===== src/rtl/mmu_pkg.sv =====
// Shared types and default memory map for the core-to-target region router.
package mmu_pkg;

  localparam int unsigned MEM_W_DEF = 32;
  localparam int unsigned N_TGT_DEF = 3;
  localparam int unsigned ID_W      = $clog2(N_TGT_DEF + 1);

  typedef logic [ID_W-1:0] tgt_id_t;

  localparam tgt_id_t ERR_ID = tgt_id_t'(N_TGT_DEF);

  typedef struct packed {
    logic [31:0] base;
    logic [31:0] limit;
  } region_t;

  localparam region_t GPIO_REGION    = '{base: 32'h0000_0101, limit: 32'h0000_010A};
  localparam region_t TIMER_REGION   = '{base: 32'h0000_010B, limit: 32'h0000_010B};
  localparam region_t STORAGE_REGION = '{base: 32'h0000_1000, limit: 32'hFFFF_FFFF};

  // Target i occupies bits [i*32 +: 32]; GPIO is target 0.
  localparam logic [N_TGT_DEF*32-1:0] DEF_REGION_BASE =
    {STORAGE_REGION.base, TIMER_REGION.base, GPIO_REGION.base};
  localparam logic [N_TGT_DEF*32-1:0] DEF_REGION_LIMIT =
    {STORAGE_REGION.limit, TIMER_REGION.limit, GPIO_REGION.limit};

  function automatic logic in_region(input region_t r, input logic [31:0] addr);
    return (addr >= r.base) && (addr <= r.limit);
  endfunction

endpackage


===== src/rtl/router_id_fifo.sv =====
// In-order FIFO of outstanding transaction tags (target id plus write flag).
module router_id_fifo
  import mmu_pkg::*;
#(
  parameter int unsigned W     = $bits(tgt_id_t) + 1,
  parameter int unsigned DEPTH = 4
) (
  input  logic         clk,
  input  logic         rst,
  input  logic         push,
  input  logic [W-1:0] push_data,
  input  logic         pop,
  output logic         full,
  output logic         empty,
  output logic [W-1:0] head
);

  localparam int unsigned PW = $clog2(DEPTH);
  localparam int unsigned CW = PW + 1;

  logic [W-1:0]  mem [DEPTH];
  logic [PW-1:0] wr_ptr;
  logic [PW-1:0] rd_ptr;
  logic [CW-1:0] count;

  always_ff @(posedge clk or posedge rst) begin
    if (rst) begin
      for (int i = 0; i < int'(DEPTH); i++) mem[i] <= '0;
      wr_ptr <= '0;
      rd_ptr <= '0;
      count  <= '0;
    end else begin
      if (push) begin
        mem[wr_ptr] <= push_data;
        wr_ptr      <= wr_ptr + PW'(1);
      end
      if (pop) rd_ptr <= rd_ptr + PW'(1);
      if (push && !pop)      count <= count + CW'(1);
      else if (!push && pop) count <= count - CW'(1);
    end
  end

  assign full  = (count == CW'(DEPTH));
  assign empty = (count == CW'(0));
  assign head  = mem[rd_ptr];

endmodule


===== src/rtl/mem_region_router.sv =====
// Routes core data-port requests to address-mapped targets and returns
// responses in issue order; unmapped addresses get an error response.
module mem_region_router
  import mmu_pkg::*;
#(
  parameter int unsigned MEM_W   = MEM_W_DEF,
  parameter int unsigned N_TGT   = N_TGT_DEF,
  parameter int unsigned MAX_OUT = 4,
  parameter logic [N_TGT*32-1:0] REGION_BASE  = DEF_REGION_BASE,
  parameter logic [N_TGT*32-1:0] REGION_LIMIT = DEF_REGION_LIMIT
) (
  input  logic                   clk,
  input  logic                   rst,
  input  logic                   vproc_mem_req_o,
  output logic                   vproc_mem_gnt_i,
  input  logic [31:0]            vproc_mem_addr_o,
  input  logic                   vproc_mem_we_o,
  input  logic [MEM_W/8-1:0]     vproc_mem_be_o,
  input  logic [MEM_W-1:0]       vproc_mem_wdata_o,
  output logic                   vproc_mem_rvalid_i,
  output logic                   vproc_mem_err_i,
  output logic [MEM_W-1:0]       vproc_mem_rdata_i,
  output logic [N_TGT-1:0]       tgt_req,
  input  logic [N_TGT-1:0]       tgt_gnt,
  output logic [31:0]            tgt_addr,
  output logic                   tgt_we,
  output logic [MEM_W/8-1:0]     tgt_be,
  output logic [MEM_W-1:0]       tgt_wdata,
  input  logic [N_TGT-1:0]       tgt_rvalid,
  input  logic [N_TGT*MEM_W-1:0] tgt_rdata,
  output logic                   proto_err
);

  localparam int unsigned IDW   = $clog2(N_TGT + 1);
  localparam int unsigned ENT_W = IDW + 1;
  localparam logic [IDW-1:0] ERR_SEL = IDW'(N_TGT);

  region_t        cur_region;
  logic           hit;
  logic [IDW-1:0] sel;
  logic [31:0]    sel_base;

  logic             fifo_full;
  logic             fifo_empty;
  logic             pop;
  logic [ENT_W-1:0] head;
  logic [IDW-1:0]   head_id;
  logic             head_we;
  logic             head_err;
  logic             head_rvalid;
  logic [MEM_W-1:0] head_rdata;
  logic             stray_rsp;

  // Address decode: scanning downwards lets the lowest matching index win.
  always_comb begin
    cur_region = '0;
    hit        = 1'b0;
    sel        = ERR_SEL;
    sel_base   = '0;
    for (int i = int'(N_TGT) - 1; i >= 0; i--) begin
      cur_region.base  = REGION_BASE[i*32 +: 32];
      cur_region.limit = REGION_LIMIT[i*32 +: 32];
      if (in_region(cur_region, vproc_mem_addr_o)) begin
        hit      = 1'b1;
        sel      = IDW'(i);
        sel_base = cur_region.base;
      end
    end
  end

  // Request mux; unmapped requests are accepted locally without a target.
  always_comb begin
    tgt_req         = '0;
    vproc_mem_gnt_i = 1'b0;
    if (vproc_mem_req_o && !fifo_full) begin
      if (hit) begin
        for (int i = 0; i < int'(N_TGT); i++) begin
          if (sel == IDW'(i)) begin
            tgt_req[i]      = 1'b1;
            vproc_mem_gnt_i = tgt_gnt[i];
          end
        end
      end else begin
        vproc_mem_gnt_i = 1'b1;
      end
    end
  end

  assign tgt_addr  = vproc_mem_addr_o - sel_base;
  assign tgt_we    = vproc_mem_we_o;
  assign tgt_be    = vproc_mem_be_o;
  assign tgt_wdata = vproc_mem_wdata_o;

  router_id_fifo #(
    .W     (ENT_W),
    .DEPTH (MAX_OUT)
  ) u_id_fifo (
    .clk       (clk),
    .rst       (rst),
    .push      (vproc_mem_gnt_i),
    .push_data ({vproc_mem_we_o, sel}),
    .pop       (pop),
    .full      (fifo_full),
    .empty     (fifo_empty),
    .head      (head)
  );

  assign head_we  = head[ENT_W-1];
  assign head_id  = head[IDW-1:0];
  assign head_err = (head_id == ERR_SEL);

  // Only the head target may respond; anything else is a protocol violation.
  always_comb begin
    head_rvalid = 1'b0;
    head_rdata  = '0;
    stray_rsp   = 1'b0;
    for (int i = 0; i < int'(N_TGT); i++) begin
      if (!fifo_empty && head_id == IDW'(i)) begin
        head_rvalid = tgt_rvalid[i];
        head_rdata  = tgt_rdata[i*MEM_W +: MEM_W];
      end else if (tgt_rvalid[i]) begin
        stray_rsp = 1'b1;
      end
    end
  end

  assign pop = !fifo_empty && (head_err || head_rvalid);

  always_ff @(posedge clk or posedge rst) begin
    if (rst) begin
      vproc_mem_rvalid_i <= 1'b0;
      vproc_mem_err_i    <= 1'b0;
      vproc_mem_rdata_i  <= '0;
      proto_err          <= 1'b0;
    end else begin
      vproc_mem_rvalid_i <= pop;
      vproc_mem_err_i    <= pop && head_err;
      vproc_mem_rdata_i  <= (pop && !head_err && !head_we) ? head_rdata : '0;
      if (stray_rsp) proto_err <= 1'b1;
    end
  end

endmodule


===== config.mk =====
export PLATFORM = asap7
export DESIGN_NAME = mem_region_router
export DESIGN_NICKNAME = d
export VERILOG_FILES = /design/src/rtl/mmu_pkg.sv /design/src/rtl/router_id_fifo.sv /design/src/rtl/mem_region_router.sv
export SDC_FILE = /design/constraint.sdc
export NUM_CORES = 1
export LEC_CHECK = 0
export BUFFER_PORTS_ARGS = -buffer_cell BUFx4_ASAP7_75t_R
export CAP_MARGIN = 20
export CORE_MARGIN = 1.5
export CORE_UTILIZATION = 40
export CORNER = WC
export DETAILED_ROUTE_END_ITERATION = 8
export MAX_ROUTING_LAYER = M5
export PLACE_DENSITY_LB_ADDON = 0.1
export SYNTH_ARGS = -nofsm -noshare
export SYNTH_HDL_FRONTEND = slang
export SYNTH_SLANG_ARGS = --single-unit

===== constraint.sdc =====
# times in ps, capacitances in fF
create_clock -name clk -period 1100 [get_ports clk]
set_clock_uncertainty 5 [all_clocks]
set_input_delay 165 -clock clk [delete_from_list [all_inputs] [get_ports clk]]
set_output_delay 165 -clock clk [all_outputs]
set_load 1 [all_outputs]

After elaboration in Yosys (flattened, before gate mapping) --
Index checks and enable logic that the tools add are counted.
Cells by class: add/sub/neg operators 5, order comparisons 8, bitwise operators 2, mux-type cells 40, reduce and logical (&&, ||, !) cells 24, equal/unequal tests 6
Operators by type and width (number):
- $mux W32 | 6
- $ge A32 B9 Y1 const B | 2
- $le A32 B9 Y1 const B | 2
- $ge A32 B13 Y1 const B | 1
- $sub A32 B32 Y32 | 1
- $mux W1 | 21
- $mux W3 | 7
- $logic_and A1 B1 Y1 | 13
- $mux W13 | 1
- $bwmux W12 | 1
- $bmux W3 S2 | 1
- $demux W3 S2 | 1
- $eq A2 B2 Y1 const B | 3
- $ge A3 B3 Y1 const B | 2
- $logic_not A1 Y1 | 6
- $not A2 Y3 | 2
- $add A2 B1 Y2 const B | 2
- $eq A2 B1 Y1 const B | 2
- $logic_not A2 Y1 | 2
- $mux W2 | 2
- $add A3 B1 Y3 const B | 1
- $eq A3 B3 Y1 const B | 1
- $logic_not A3 Y1 | 1
- $lt A3 B1 Y1 const B | 1
- 3 further kinds | 3
Storage, ports and cells: word-level logic and storage cells 96, input bits 174, output and inout port bits 108, register bits 54

Logic depth before layout (Yosys ltp) --
Gate-level depths: netlist of the first run.
word-level depth 14, mapped depth 9, depth with buffers taken out 8

By module --
Synthesis of the first run repeated with hierarchy kept, for this count alone.
Unflattened totals: cells, all modules 472, area, all modules 57.635 µm²
By module, submodules not included:
- mem_region_router | times used 1, cells each 373, sequential area each 13.268 µm², area each 42.851 µm²
- router_id_fifo | times used 1, cells each 99, sequential area each 7.203 µm², area each 14.784 µm²

Worst setup path before layout of the first run --
Ideal clock, no wire load.
kind input to output, start point input port vproc_mem_addr_o[20], end point output port tgt_addr[31], arrival 569.0 ps, data required time 930.0 ps, cell stages on the path 6, slack 361.0 ps, buffers on the path 0, cell sequence OR4x1 > OR3x1 > OR5x1 > OR4x1 > OR3x1 > OA21x2
Between the ends: longest elaborated chain between the ends 5, elaborated cells on any way between the ends 11, classes of those cells add/sub: 1; order compare: 5; mux: 3; reduce/logical: 2
Ends and longest elaborated chain:
- start: declaration | line mem_region_router.sv:16 | input logic [31:0] vproc_mem_addr_o,
- $ge A32 B13 Y1, or another cell as far along | line mmu_pkg.sv:28 | return (addr >= r.base) && (addr <= r.limit);
- $mux W13 or $logic_and A1 B1 Y1 (tied branches) | line mem_region_router.sv:63, mmu_pkg.sv:28
- $mux W32 (2 in series) | line mem_region_router.sv:63 | if (in_region(cur_region, vproc_mem_addr_o)) begin
- $sub A32 B32 Y32 * | line mem_region_router.sv:89 | assign tgt_addr = vproc_mem_addr_o - sel_base;
- end: declaration | line mem_region_router.sv:25 | output logic [31:0] tgt_addr,
Mark *: on every way between the ends. The rest lies on a longest branch, timed or not.

Final worst setup path of the first run --
Ends and elaborated chain as after synthesis.

==> results summary, run 1 <==
The largest buffer count on any clock path is 2. The number of buffers and inverters on the critical path came out at 2. The origin of the worst min-delay path is u_id_fifo.mem[0]. The commonest cells after synthesis are AND2x2 (73), BUFx2 (62), INVx1 (59). The placed standard-cell area came out at 79.9 um2. The number of warnings issued by yosys is 1. The iteration count of the initial detailed-routing pass is 4.

On the critical path the largest part of the delay comes from simple AND/OR/NAND/NOR gates. The routed via count is 4846. The wire length of the first global-routing pass came out at 2360 um.

The number of max-cap violations is 0. The H-tree depth came out at 2. The remaining global-route overflow came out at 0. The final number of hold-violating endpoints came to 0. The category of the worst setup path capture point is a primary output. The worst register-to-register path has a depth of 9. The average detailed-routed wire length per instance is 2.01 um. Input and output buffers added on the ports amount to 209. In this run the worst path has a maximum fanout of 4.

The maximum number of pins on one net before global-route repair is 55. By area the synthesized netlist is led by DFFASRHQNx1 (35%), AND2x2 (11%), BUFx2 (7.8%). The number of synthesized register bits is 54. The share of the clock period used by the worst path is 76.1%. The total clock sinks came out at 54.

Setup repair after global routing left no endpoint under its margin. The floorplan has 44 rows. The part of the Yosys area used for sequential elements is 35.2%. The worst IR drop on VDD came out at 0.000980 V. The worst hold path terminates at u_id_fifo.mem[0]. The share of the synthesized area in the top cell type is 35.2%. The horizontal die dimension is 15.1 um.

The post-CTS setup buffer count came out at 0. The final RePlAce weighted congestion came out at 0.632. The biggest cell delay along the critical path came out at 97 ps. Adding up every negative setup slack in the final design gives 0 ps. The total setup violations reported at the end of the flow is 0.

The worst register-to-register path ends at vproc_mem_rdata_i[23]. The number of buffers added to fix hold violations after cts came out at 0. The power density over cell area came out at 3440 nW/um2. The initial core utilization came out at 40.7%. During I/O placement, the number of pins put on the boundary was 282. The launch point of the worst reg-to-reg path is u_id_fifo.rd_ptr[1]. The final routed wirelength across all metal layers came out at 1550 um. The net count of the finished layout is 855. The share of flip-flops with an asynchronous set or reset came out at 100%. The share of final-layout standard cells stronger than drive strength 1 came out at 50.7%.

The post-cts gate resize count came out at 0. The final antenna-violating net count is 0. Along the worst hold path, the cell count comes to 1.

Across every metal layer, demand over resource in global routing totals 10.6%. The layout-stage area growth over the synthesis result came out at 38.9%. The netlist area before placement is 58.2 um2. The worst setup path is launched from a primary input. The clock edge transition at the registers on the reported setup and hold paths is 43 ps.

The synthesized instance count came out at 473. Yosys instantiated no cell more often than AND2x2. The actual slew at the worst max-slew pin came out at 247 ps.

The synthesized area per cell came out at 0.123 um2. The worst path required time came out at 930 ps. The run finished with clean final reports. The core area came out at 143 um2. The most instantiated flip-flop cell in the synthesis netlist is DFFASRHQNx1. The via count of the first global-routing pass came out at 4676. The worst relative slew slack came out at 22.8%.

The final critical delay including setup and external delays came out at 837 ps. In the routed design, unresolved DRC markers number 0. TritonCTS built the clock tree. The HPWL after detailed placement is 1270 um. The upper clock frequency limit came out at 1190 MHz. The total area of sequential cells came out at 20.5 um2.

The number of max-slew violations in the final report is 0. The die covers 227 um2. Clock tree synthesis inserted a total of 5 buffers. After detailed routing, the number of vias per cell comes to 6.29.

The height of the die came out at 15.1 um. The data arrival time of the critical path came out at 667 ps. The cell area after layout is 80.8 um2.

The area used by multi-input combinational logic came out at 30.2 um2. The number of DRC markers after the initial detailed-route iteration is 58. The static leakage power is 963 nW. For this design, the slowest cell found on the critical path is OR5x1. The clock latency on the worst-skew pair is 89 ps. Walking the worst path, the cells encountered are BUFx4, OR4x1, OR3x1, OR5x1, OR4x1, OR3x1, OA21x2, BUFx4. DFFASRHQNx1 takes more of the synthesized area than any other cell. The setup slack of the most critical reg-to-reg path is 396 ps. The tightest min-delay check is of the flip-flop to flip-flop type. The cell sitting at the root of the clock tree is a BUFx4. The count of fill cells added during filler insertion is 828.

The critical path in this run is classified as primary input to primary output. The number of library cell types mapped by synthesis is 34. The number of diodes is 0.
layout by cell type (no fill, tap or decap), types with 2 or more instances in the layout:
master,count
XNOR2x2,16
AND3x1,2
INVx1,58
INVx3,2
AO22x1,34
OR4x1,8
OR2x2,9
NAND2x1,21
BUFx2,3
DFFASRHQNx1,54
AO221x1,2
OAI21x1,9
TIEHIx1,54
AND2x2,73
AND4x1,3
OA211x2,7
OR3x1,22
OR5x1,2
BUFx4,214
NOR2x1,13
OA21x2,14
AO21x1,44
INVx2,2
XNOR2x1,2
NOR3x1,3
how the worst max path moves through the flow:
stage	start	endpoint	slack, ps	cells past startpoint
6_report	vproc_mem_addr_o[20]	tgt_addr[31]	263	8
3_3_place_gp	vproc_mem_addr_o[20]	tgt_addr[31]	268	8
3_5_place_dp	vproc_mem_addr_o[20]	tgt_addr[31]	262	8
5_1_grt	vproc_mem_addr_o[20]	tgt_addr[31]	251	8
2_1_floorplan	vproc_mem_addr_o[20]	tgt_addr[31]	361	6
4_1_cts	vproc_mem_addr_o[20]	tgt_addr[31]	262	8
cell families after synthesis:
group,Yosys count,synth area share (%)
AOI/OAI and AO/OA,115,21.8
xor gates and xnor gates,19,5.29
DFF,54,35.2
buffers and inverters,125,12.8
and+or+nand+nor,159,24.9
other,1,0.0752
registers in the layout, indices dropped and copies added (netlist names):
signal	flops
u_id_fifo.rd_ptr	2
u_id_fifo.wr_ptr	2
u_id_fifo.count	3
u_id_fifo.mem	12
vproc_mem_rvalid_i	1
vproc_mem_rdata_i	32
proto_err	1
vproc_mem_err_i	1
through the flow:
| stage | std cells | util (%) | power, mW | hold WS, ps | worst slack [ps] |
|---|---|---|---|---|---|
| after floorplan | 526 | - | 0.214 | 74.1 | 361 |
| after global placement | 762 | 55.8 | 0.254 | 79.1 | 268 |
| after detailed placement | 762 | 55.8 | 0.255 | 82.3 | 262 |
| after CTS | 770 | 56.5 | 0.280 | 81.2 | 262 |
| after global routing | 770 | 56.5 | 0.291 | 84.4 | 251 |
| final | 770 | 56.5 | 0.278 | 79.9 | 263 |
power breakdown:
group / internal (mW) / total [mW] / switching, mW
combinational: 0.0996 / 0.176 / 0.0759
sequential: 0.0644 / 0.0761 / 0.0116
clock: 0.0103 / 0.0253 / 0.0149
total: 0.174 / 0.278 / 0.102
cell type report:
cell class,instances,area share [%]
flip-flops and latches,54,25.3
well taps,88,3.18
clock buffers,6,0.884
clock inverters,2,0.235
multi-input cells,293,37.4
tie cells,54,2.92
inverters,61,3.37
repair buffers,212,26.7
metal layers:
layer  part of all wire (%)  global-route usage, %  wire length [um]  vias up
M6                        0                      -                 0        0
M2                       35                   16.5               545     2443
M5                       12                   5.69               188        0
M3                       42                   14.8               656      337
M7                        0                      -                 0        -
M1                        -                      -                 -     1874
M4                       10                   3.34               156      192
(Power assumes the default switching activity.)
==> inputs of run 2 (changes only) <==
==> constraint.sdc (replaced) <==
# times in ps, capacitances in fF
create_clock -name clk -period 780 [get_ports clk]
set_clock_uncertainty 5 [all_clocks]
set_input_delay 117 -clock clk [delete_from_list [all_inputs] [get_ports clk]]
set_output_delay 117 -clock clk [all_outputs]
set_load 1 [all_outputs]
==> run 2 against run 1 <==
  * Sequential share of layout area hardly changed
  * Highest routed layer unchanged
  * Sequential power is 41% higher
  * Via count hardly changed
  * Global-route usage is 0.074 points higher
  * Cell area is 0.11% lower
  * Power is 39% higher
  * Critical path type unchanged
  * Largest cell class unchanged
  * Worst hold slack worse by 11 ps
  * Clock-buffer cell count stayed put
==> results summary, run 2 (synthesis gave the netlist of run 1 again) <==
The initial core utilization came to 40.7% (unchanged). The setup TNS is 0 ps (unchanged). The biggest cell delay along the critical path was 96 ps (was 97 ps). The utilization after layout is 56.4% (was 56.5%). The worst IR drop on VDD came out at 0.00173 V (was 0.000980 V). The placed instance count is 764 (was 762). The detailed-route DRC error count came to 0 (unchanged). The final routed wirelength across all metal layers is 1550 um (about the same). The detailed-routed wire length on M3 came out at 666 um (was 656 um). The number of I/O pins was 282 (unchanged). The total setup violations reported at the end of the flow is 0 (unchanged). The root buffer selected by CTS is BUFx4 (unchanged).

The remaining global-route overflow came to 0 (unchanged). The horizontal die dimension is 15.1 um (unchanged). The H-tree depth came out at 2 (unchanged). The iteration count of the initial detailed-routing pass is 3 (was 4).

The data arrival time of the critical path came out at 617 ps (was 667 ps). The actual slew at the worst max-slew pin came out at 253 ps (was 247 ps). Setup repair after global routing missed its margin: no (unchanged). The path depth of the worst reg2reg path came out at 7 (was 9).

The category of the worst setup path capture point is a primary output (unchanged). The count of fill cells added during filler insertion is 793 (was 828). The number of nets in the layout came out at 857 (was 855). The placed standard-cell area is 80.0 um2 (was 79.9 um2). The number of max-slew violations in the final report came out at 0 (unchanged). The share of final-layout standard cells stronger than drive strength 1 came to 50.8% (was 50.7%). The class of the most critical setup path is primary input to primary output (unchanged). The clock edge transition at the registers on the reported setup and hold paths is 45 ps (was 43 ps). The number of max-cap violations is 0 (unchanged). The number of placement rows is 44 (unchanged). The worst path required time is 658 ps (was 930 ps). The largest buffer count on any clock path came out at 2 (unchanged). The commonest non-fill, non-tap cell in the layout is BUFx4 (unchanged). The number of buffers added to fix hold violations after cts came to 0 (unchanged).

The wire length of the first global-routing pass is 2380 um (was 2360 um). The post-CTS setup buffer count is 0 (unchanged). The average detailed-routed wire length per instance is 2.02 um (was 2.01 um).

Sequence of cells on the critical path: BUFx4, OR4x1, OR3x1, OR5x1, OR4x1, OR3x1, OA21x2, BUFx4 (unchanged). The worst min-delay path class was primary input to flip-flop (was flip-flop to flip-flop). Leading cell types in the layout, fill and taps excluded: BUFx4 (214), AND2x2 (73), INVx1 (58), DFFASRHQNx1 (54), TIEHIx1 (54) (unchanged).

The TritonCTS clock tree is done (unchanged). The worst relative slew slack came to 20.8% (was 22.8%). The post-layout instance count excluding filler cells is 771 (was 770). The total clock sinks came out at 54 (unchanged). Biggest regs: vproc_mem_rdata_i x32, u_id_fifo.mem x12, u_id_fifo.count x3 (unchanged). The detailed-route vias per instance was 6.29 (about the same).

The final RePlAce weighted congestion is 0.646 (was 0.632). The via count of the first global-routing pass came to 4733 (was 4676). The final antenna-violating net count is 0 (unchanged). The height of the die is 15.1 um (unchanged).

The clock latency on the worst-skew pair was 88 ps (was 89 ps). The core area is 143 um2 (unchanged). The worst hold path cell count came out at 2 (was 1). The power density over cell area is 4790 nW/um2 (was 3440 nW/um2). The number of diodes is 0 (unchanged). The startpoint type of the worst setup path was a primary input (unchanged).

The maximum number of pins on one net before global-route repair was 55 (unchanged). Of the available clock period, the critical path in the final layout requires 94.7%. The M4 wire length is 155 um (was 156 um).

The upper clock frequency limit is 1350 MHz. The post-cts gate resize count came out at 0 (unchanged). The worst-case setup slack after placement came to 37.8 ps (was 262 ps). The wire length on M2 came out at 545 um (unchanged). The final critical delay including setup and external delays is 739 ps. The number of port buffers came out at 209 (unchanged). The number of DRC markers after the initial detailed-route iteration is 114 (was 58).

The number of buffers and inverters on the critical path came out at 2 (unchanged). The routed via count was 4849 (was 4846). The area enclosed by the die boundary is 227 um2 (unchanged). The total routing resource utilization after global routing came out at 10.7% (was 10.6%).

The HPWL after detailed placement is 1290 um (was 1270 um). The cell area after layout came out at 80.7 um2 (was 80.8 um2). The worst setup slack after layout is 41.5 ps (was 263 ps).

The flip-flop count of the largest register, all copies and words added came out at 32 (unchanged). The number of buffers added by the clock tree synthesis step came out at 5 (unchanged). The layout-stage area growth over the synthesis result came out at 38.7% (was 38.9%). The register with the most flip-flops is vproc_mem_rdata_i (unchanged). The kind of cell with the highest combined delay on the critical path was simple AND/OR/NAND/NOR gates (unchanged). The peak fanout along the critical path is 4 (unchanged). Run status: complete, no violations (unchanged). The cell with the largest stage delay on the worst path is OR5x1 (unchanged). The static leakage power came to 961 nW (was 963 nW).

The final number of hold-violating endpoints was 0 (unchanged). The critical path depth in cells came out at 8 (unchanged).
run 2: cell types whose count changed in the layout (fill, tap and decap cells not counted), sizes merged:
cell  delta
BUF      +2
INV      -1
run 2: power by group:
part / switching [mW] / leakage (nW) / total, mW / internal, mW
clock: 0.0196 / 10.6 / 0.0303 / 0.0106
combinational: 0.107 / 835 / 0.249 / 0.141
sequential: 0.0162 / 115 / 0.107 / 0.0909
run 2: layout make-up:
cell class                 count  area (um2)  share of cell area (%)
sequential                    54        20.5                    25.4
tap                           88        2.57                    3.18
clock buffer                   6       0.583                   0.723
inverter                      61        2.73                    3.38
clock inverter                 1      0.0875                   0.108
timing repair buffer         214        21.7                    26.9
tie                           54        2.36                    2.93
multi-input combinational    293        30.2                    37.4
run 2: per-stage QoR:
stage          total power [mW]  hold WS, ps
2_1_floorplan             0.302         74.1
3_3_place_gp              0.360         79.0
3_5_place_dp              0.361         78.9
4_1_cts                   0.391         66.0
5_1_grt                   0.406         64.4
6_report                  0.387         68.4
run 2: worst paths after layout:
path	startpoint	endpoint	slack (ps)
setup reg to reg	u_id_fifo.rd_ptr[1]	vproc_mem_rdata_i[16]	151
setup / recovery	vproc_mem_addr_o[20]	tgt_addr[31]	41
min in group asynchronous	rst	vproc_mem_rdata_i[10]	90
max in group asynchronous	rst	vproc_mem_rdata_i[26]	618
hold / removal	vproc_mem_we_o	u_id_fifo.mem[8]	68
hold reg to reg	u_id_fifo.mem[0]	u_id_fifo.mem[0]	78
run 2: layer usage:
layer / up-vias / track usage [%] / part of all wire, %
M5: 0 / 5.73 / 12
M7: - / - / 0
M6: 0 / - / 0
M3: 317 / 14.7 / 43
M2: 2459 / 16.5 / 35
M1: 1877 / - / -
M4: 196 / 3.66 / 10
==> inputs of run 3 (changes only) <==
--- a/config.mk
+++ b/config.mk
@@ -11,8 +11,8 @@
 export CORE_UTILIZATION = 40
 export CORNER = WC
 export DETAILED_ROUTE_END_ITERATION = 8
-export MAX_ROUTING_LAYER = M5
 export PLACE_DENSITY_LB_ADDON = 0.1
+export SKIP_LAST_GASP = 1
 export SYNTH_ARGS = -nofsm -noshare
 export SYNTH_HDL_FRONTEND = slang
 export SYNTH_SLANG_ARGS = --single-unit
==> constraint.sdc (replaced) <==
# times in ps, capacitances in fF
create_clock -name clk -period 900 [get_ports clk]
set_clock_uncertainty 5 [all_clocks]
set_input_delay 135 -clock clk [delete_from_list [all_inputs] [get_ports clk]]
set_output_delay 135 -clock clk [all_outputs]
set_load 1 [all_outputs]
==> run 3 against run 2 <==
  * Clock-buffer cell count is 1 lower
  * Wire length up 1.1%
  * Critical path depth unchanged
  * Setup slack improved by 79 ps
  * Largest cell class unchanged
==> results summary, run 3 (synthesis gave the netlist of run 1 again) <==
The worst min-delay path class is flip-flop to flip-flop (was primary input to flip-flop). The clock edge transition at the registers on the reported setup and hold paths came to 44 ps (was 45 ps). Leading cell types in the layout, fill and taps excluded: BUFx4 (214), AND2x2 (73), INVx1 (58), DFFASRHQNx1 (54), TIEHIx1 (54) (unchanged). The H-tree depth is 2 (unchanged). The startpoint type of the worst setup path is a primary input (unchanged).

The launch point of the worst reg-to-reg path is u_id_fifo.rd_ptr[1] (unchanged). The area enclosed by the die boundary is 227 um2 (unchanged). The total routing resource utilization after global routing is 8.40% (was 10.7%). The clock latency on the worst-skew pair came out at 91 ps (was 88 ps). The number of nets in the layout is 855 (was 857). The worst IR drop on VDD is 0.00122 V (was 0.00173 V). The area used by multi-input combinational logic is 30.2 um2 (unchanged).

The final critical delay including setup and external delays is 779 ps. The detailed-route DRC error count is 0 (unchanged). The remaining global-route overflow is 0 (unchanged).

The share of the clock period used by the worst path came out at 86.6%. The upper clock frequency limit came out at 1280 MHz. The biggest cell delay along the critical path is 97 ps (was 96 ps). The via count of the first global-routing pass came out at 4778 (was 4733).

The final antenna-violating net count was 0 (unchanged). The number of diodes was 0 (unchanged). The worst flop-to-flop path endpoint is vproc_mem_rdata_i[31] (was vproc_mem_rdata_i[16]). The largest buffer count on any clock path came to 2 (unchanged).

The total area of sequential cells is 20.5 um2 (unchanged). The total clock sinks is 54 (unchanged). The origin of the worst min-delay path is u_id_fifo.mem[0] (was vproc_mem_we_o). The power density over cell area is 4170 nW/um2 (was 4790 nW/um2). The number of placement rows is 44 (unchanged). The average detailed-routed wire length per instance came to 2.04 um (was 2.02 um). The horizontal die dimension is 15.1 um (unchanged). The worst setup slack after layout came out at 121 ps (was 41.5 ps). The endpoint of the most critical setup path was tgt_addr[31] (unchanged).

The maximum number of pins on one net before global-route repair came out at 55 (unchanged). The total setup violations reported at the end of the flow is 0 (unchanged). The share of final-layout standard cells stronger than drive strength 1 is 50.7% (was 50.8%). The actual slew at the worst max-slew pin came out at 260 ps (was 253 ps).

The flip-flop count of the largest register, all copies and words added came out at 32 (unchanged). The peak fanout along the critical path came out at 4 (unchanged). The root buffer selected by CTS is BUFx4 (unchanged).

The number of buffers and inverters on the critical path was 2 (unchanged). The critical path depth in cells came to 8 (unchanged). The worst setup path startpoint is vproc_mem_addr_o[20] (unchanged). The number of DRC markers after the initial detailed-route iteration is 71 (was 114). The height of the die came out at 15.1 um (unchanged). The kind of cell with the highest combined delay on the critical path is simple AND/OR/NAND/NOR gates (unchanged). The static leakage power came out at 961 nW (about the same). The register with the most flip-flops is vproc_mem_rdata_i (unchanged). The data arrival time of the critical path is 639 ps (was 617 ps). The worst hold slack across all endpoints came out at 80.0 ps (was 68.4 ps). The cell with the largest stage delay on the worst path is OR5x1 (unchanged).

The number of port buffers came out at 209 (unchanged). The setup slack of the most critical reg-to-reg path is 191 ps (was 151 ps). The class of the most critical setup path is primary input to primary output (unchanged). The commonest non-fill, non-tap cell in the layout is BUFx4 (unchanged).

The initial core utilization is 40.7% (unchanged). The routed via count is 4805 (was 4849). Run status: complete, no violations (unchanged). The TritonCTS clock tree was done (unchanged). The final RePlAce weighted congestion came to 0.566 (was 0.646). The iteration count of the initial detailed-routing pass is 4 (was 3). Sequence of cells on the critical path: BUFx4, OR4x1, OR3x1, OR5x1, OR4x1, OR3x1, OA21x2, BUFx4 (unchanged). The number of I/O pins was 282 (unchanged). Setup repair after global routing missed its margin: no (unchanged).

The worst-case setup slack after placement is 121 ps (was 37.8 ps). The number of max-slew violations in the final report is 0 (unchanged). The path depth of the worst reg2reg path is 9 (was 7). The worst path required time is 760 ps (was 658 ps). The number of max-cap violations came out at 0 (unchanged). The layout-stage area growth over the synthesis result came to 39.0% (was 38.7%). The final routed wirelength across all metal layers came to 1570 um (was 1550 um).

The core area is 143 um2 (unchanged). The HPWL after detailed placement came out at 1300 um (was 1290 um). The count of fill cells added during filler insertion was 818 (was 793). The worst relative slew slack came out at 18.7% (was 20.8%).

Biggest regs: vproc_mem_rdata_i x32, u_id_fifo.mem x12, u_id_fifo.count x3 (unchanged). The wire length of the first global-routing pass is 2440 um (was 2380 um). The number of buffers added to fix hold violations after cts is 0 (unchanged).

The category of the worst setup path capture point is a primary output (unchanged). The post-cts gate resize count was 0 (unchanged). The number of buffers added by the clock tree synthesis step was 5 (unchanged). The final number of hold-violating endpoints is 0 (unchanged). The setup TNS came to 0 ps (unchanged). The post-CTS setup buffer count came to 0 (unchanged).

The detailed-route vias per instance is 6.24 (was 6.29).
run 3: cell types whose count changed in the layout (fill, tap and decap cells not counted):
cell,before,now
BUFx2,6,3
CKINVDCx5p33,0,1
INVx4,1,2
run 3: layout make-up:
class                      instances  share of cell area (%)
multi-input combinational        293                    37.3
timing repair buffer             212                    26.6
sequential                        54                    25.3
inverter                          61                    3.37
tap                               88                    3.17
tie                               54                    2.92
clock buffer                       5                   0.631
clock inverter                     3                   0.613
run 3: how the worst min path moves through the flow:
| stage | to | cells after the start | slack, ps |
|---|---|---|---|
| final | u_id_fifo.mem[0] | 1 | 80 |
| after floorplan | u_id_fifo.mem[0] | 1 | 74 |
| after CTS | u_id_fifo.mem[8] | 2 | 80 |
| after global placement | u_id_fifo.mem[0] | 1 | 79 |
| after detailed placement | u_id_fifo.mem[9] | 1 | 82 |
| after global routing | u_id_fifo.mem[8] | 2 | 75 |
run 3: report_power, final:
group          internal (mW)  switching [mW]  leakage [nW]
logic                  0.121          0.0932           832
registers             0.0787          0.0140           115
clock network        0.00955          0.0190          13.0
total                  0.210           0.126           961
run 3: through the flow:
| stage | power [mW] | instance area (um2) | cells | util (%) |
|---|---|---|---|---|
| finish | 0.337 | 80.9 | 770 | 56.5 |
| global route | 0.354 | 80.9 | 770 | 56.5 |
| CTS | 0.341 | 80.9 | 770 | 56.5 |
| detailed placement | 0.312 | 79.9 | 762 | 55.8 |
| global placement | 0.310 | 79.9 | 762 | 55.8 |
| floorplan | 0.261 | 60.5 | 526 | - |
run 3: layer usage:
metal / share of wire [%] / vias up / global-route usage, % / wire length, um
M7: 0 / - / 0 / 0
M3: 43 / 336 / 15.5 / 683
M1: - / 1875 / - / -
M4: 11 / 177 / 3.60 / 178
M6: 0.25 / 0 / 0.361 / 4
M2: 34 / 2395 / 16.6 / 529
M5: 11 / 22 / 5.68 / 175
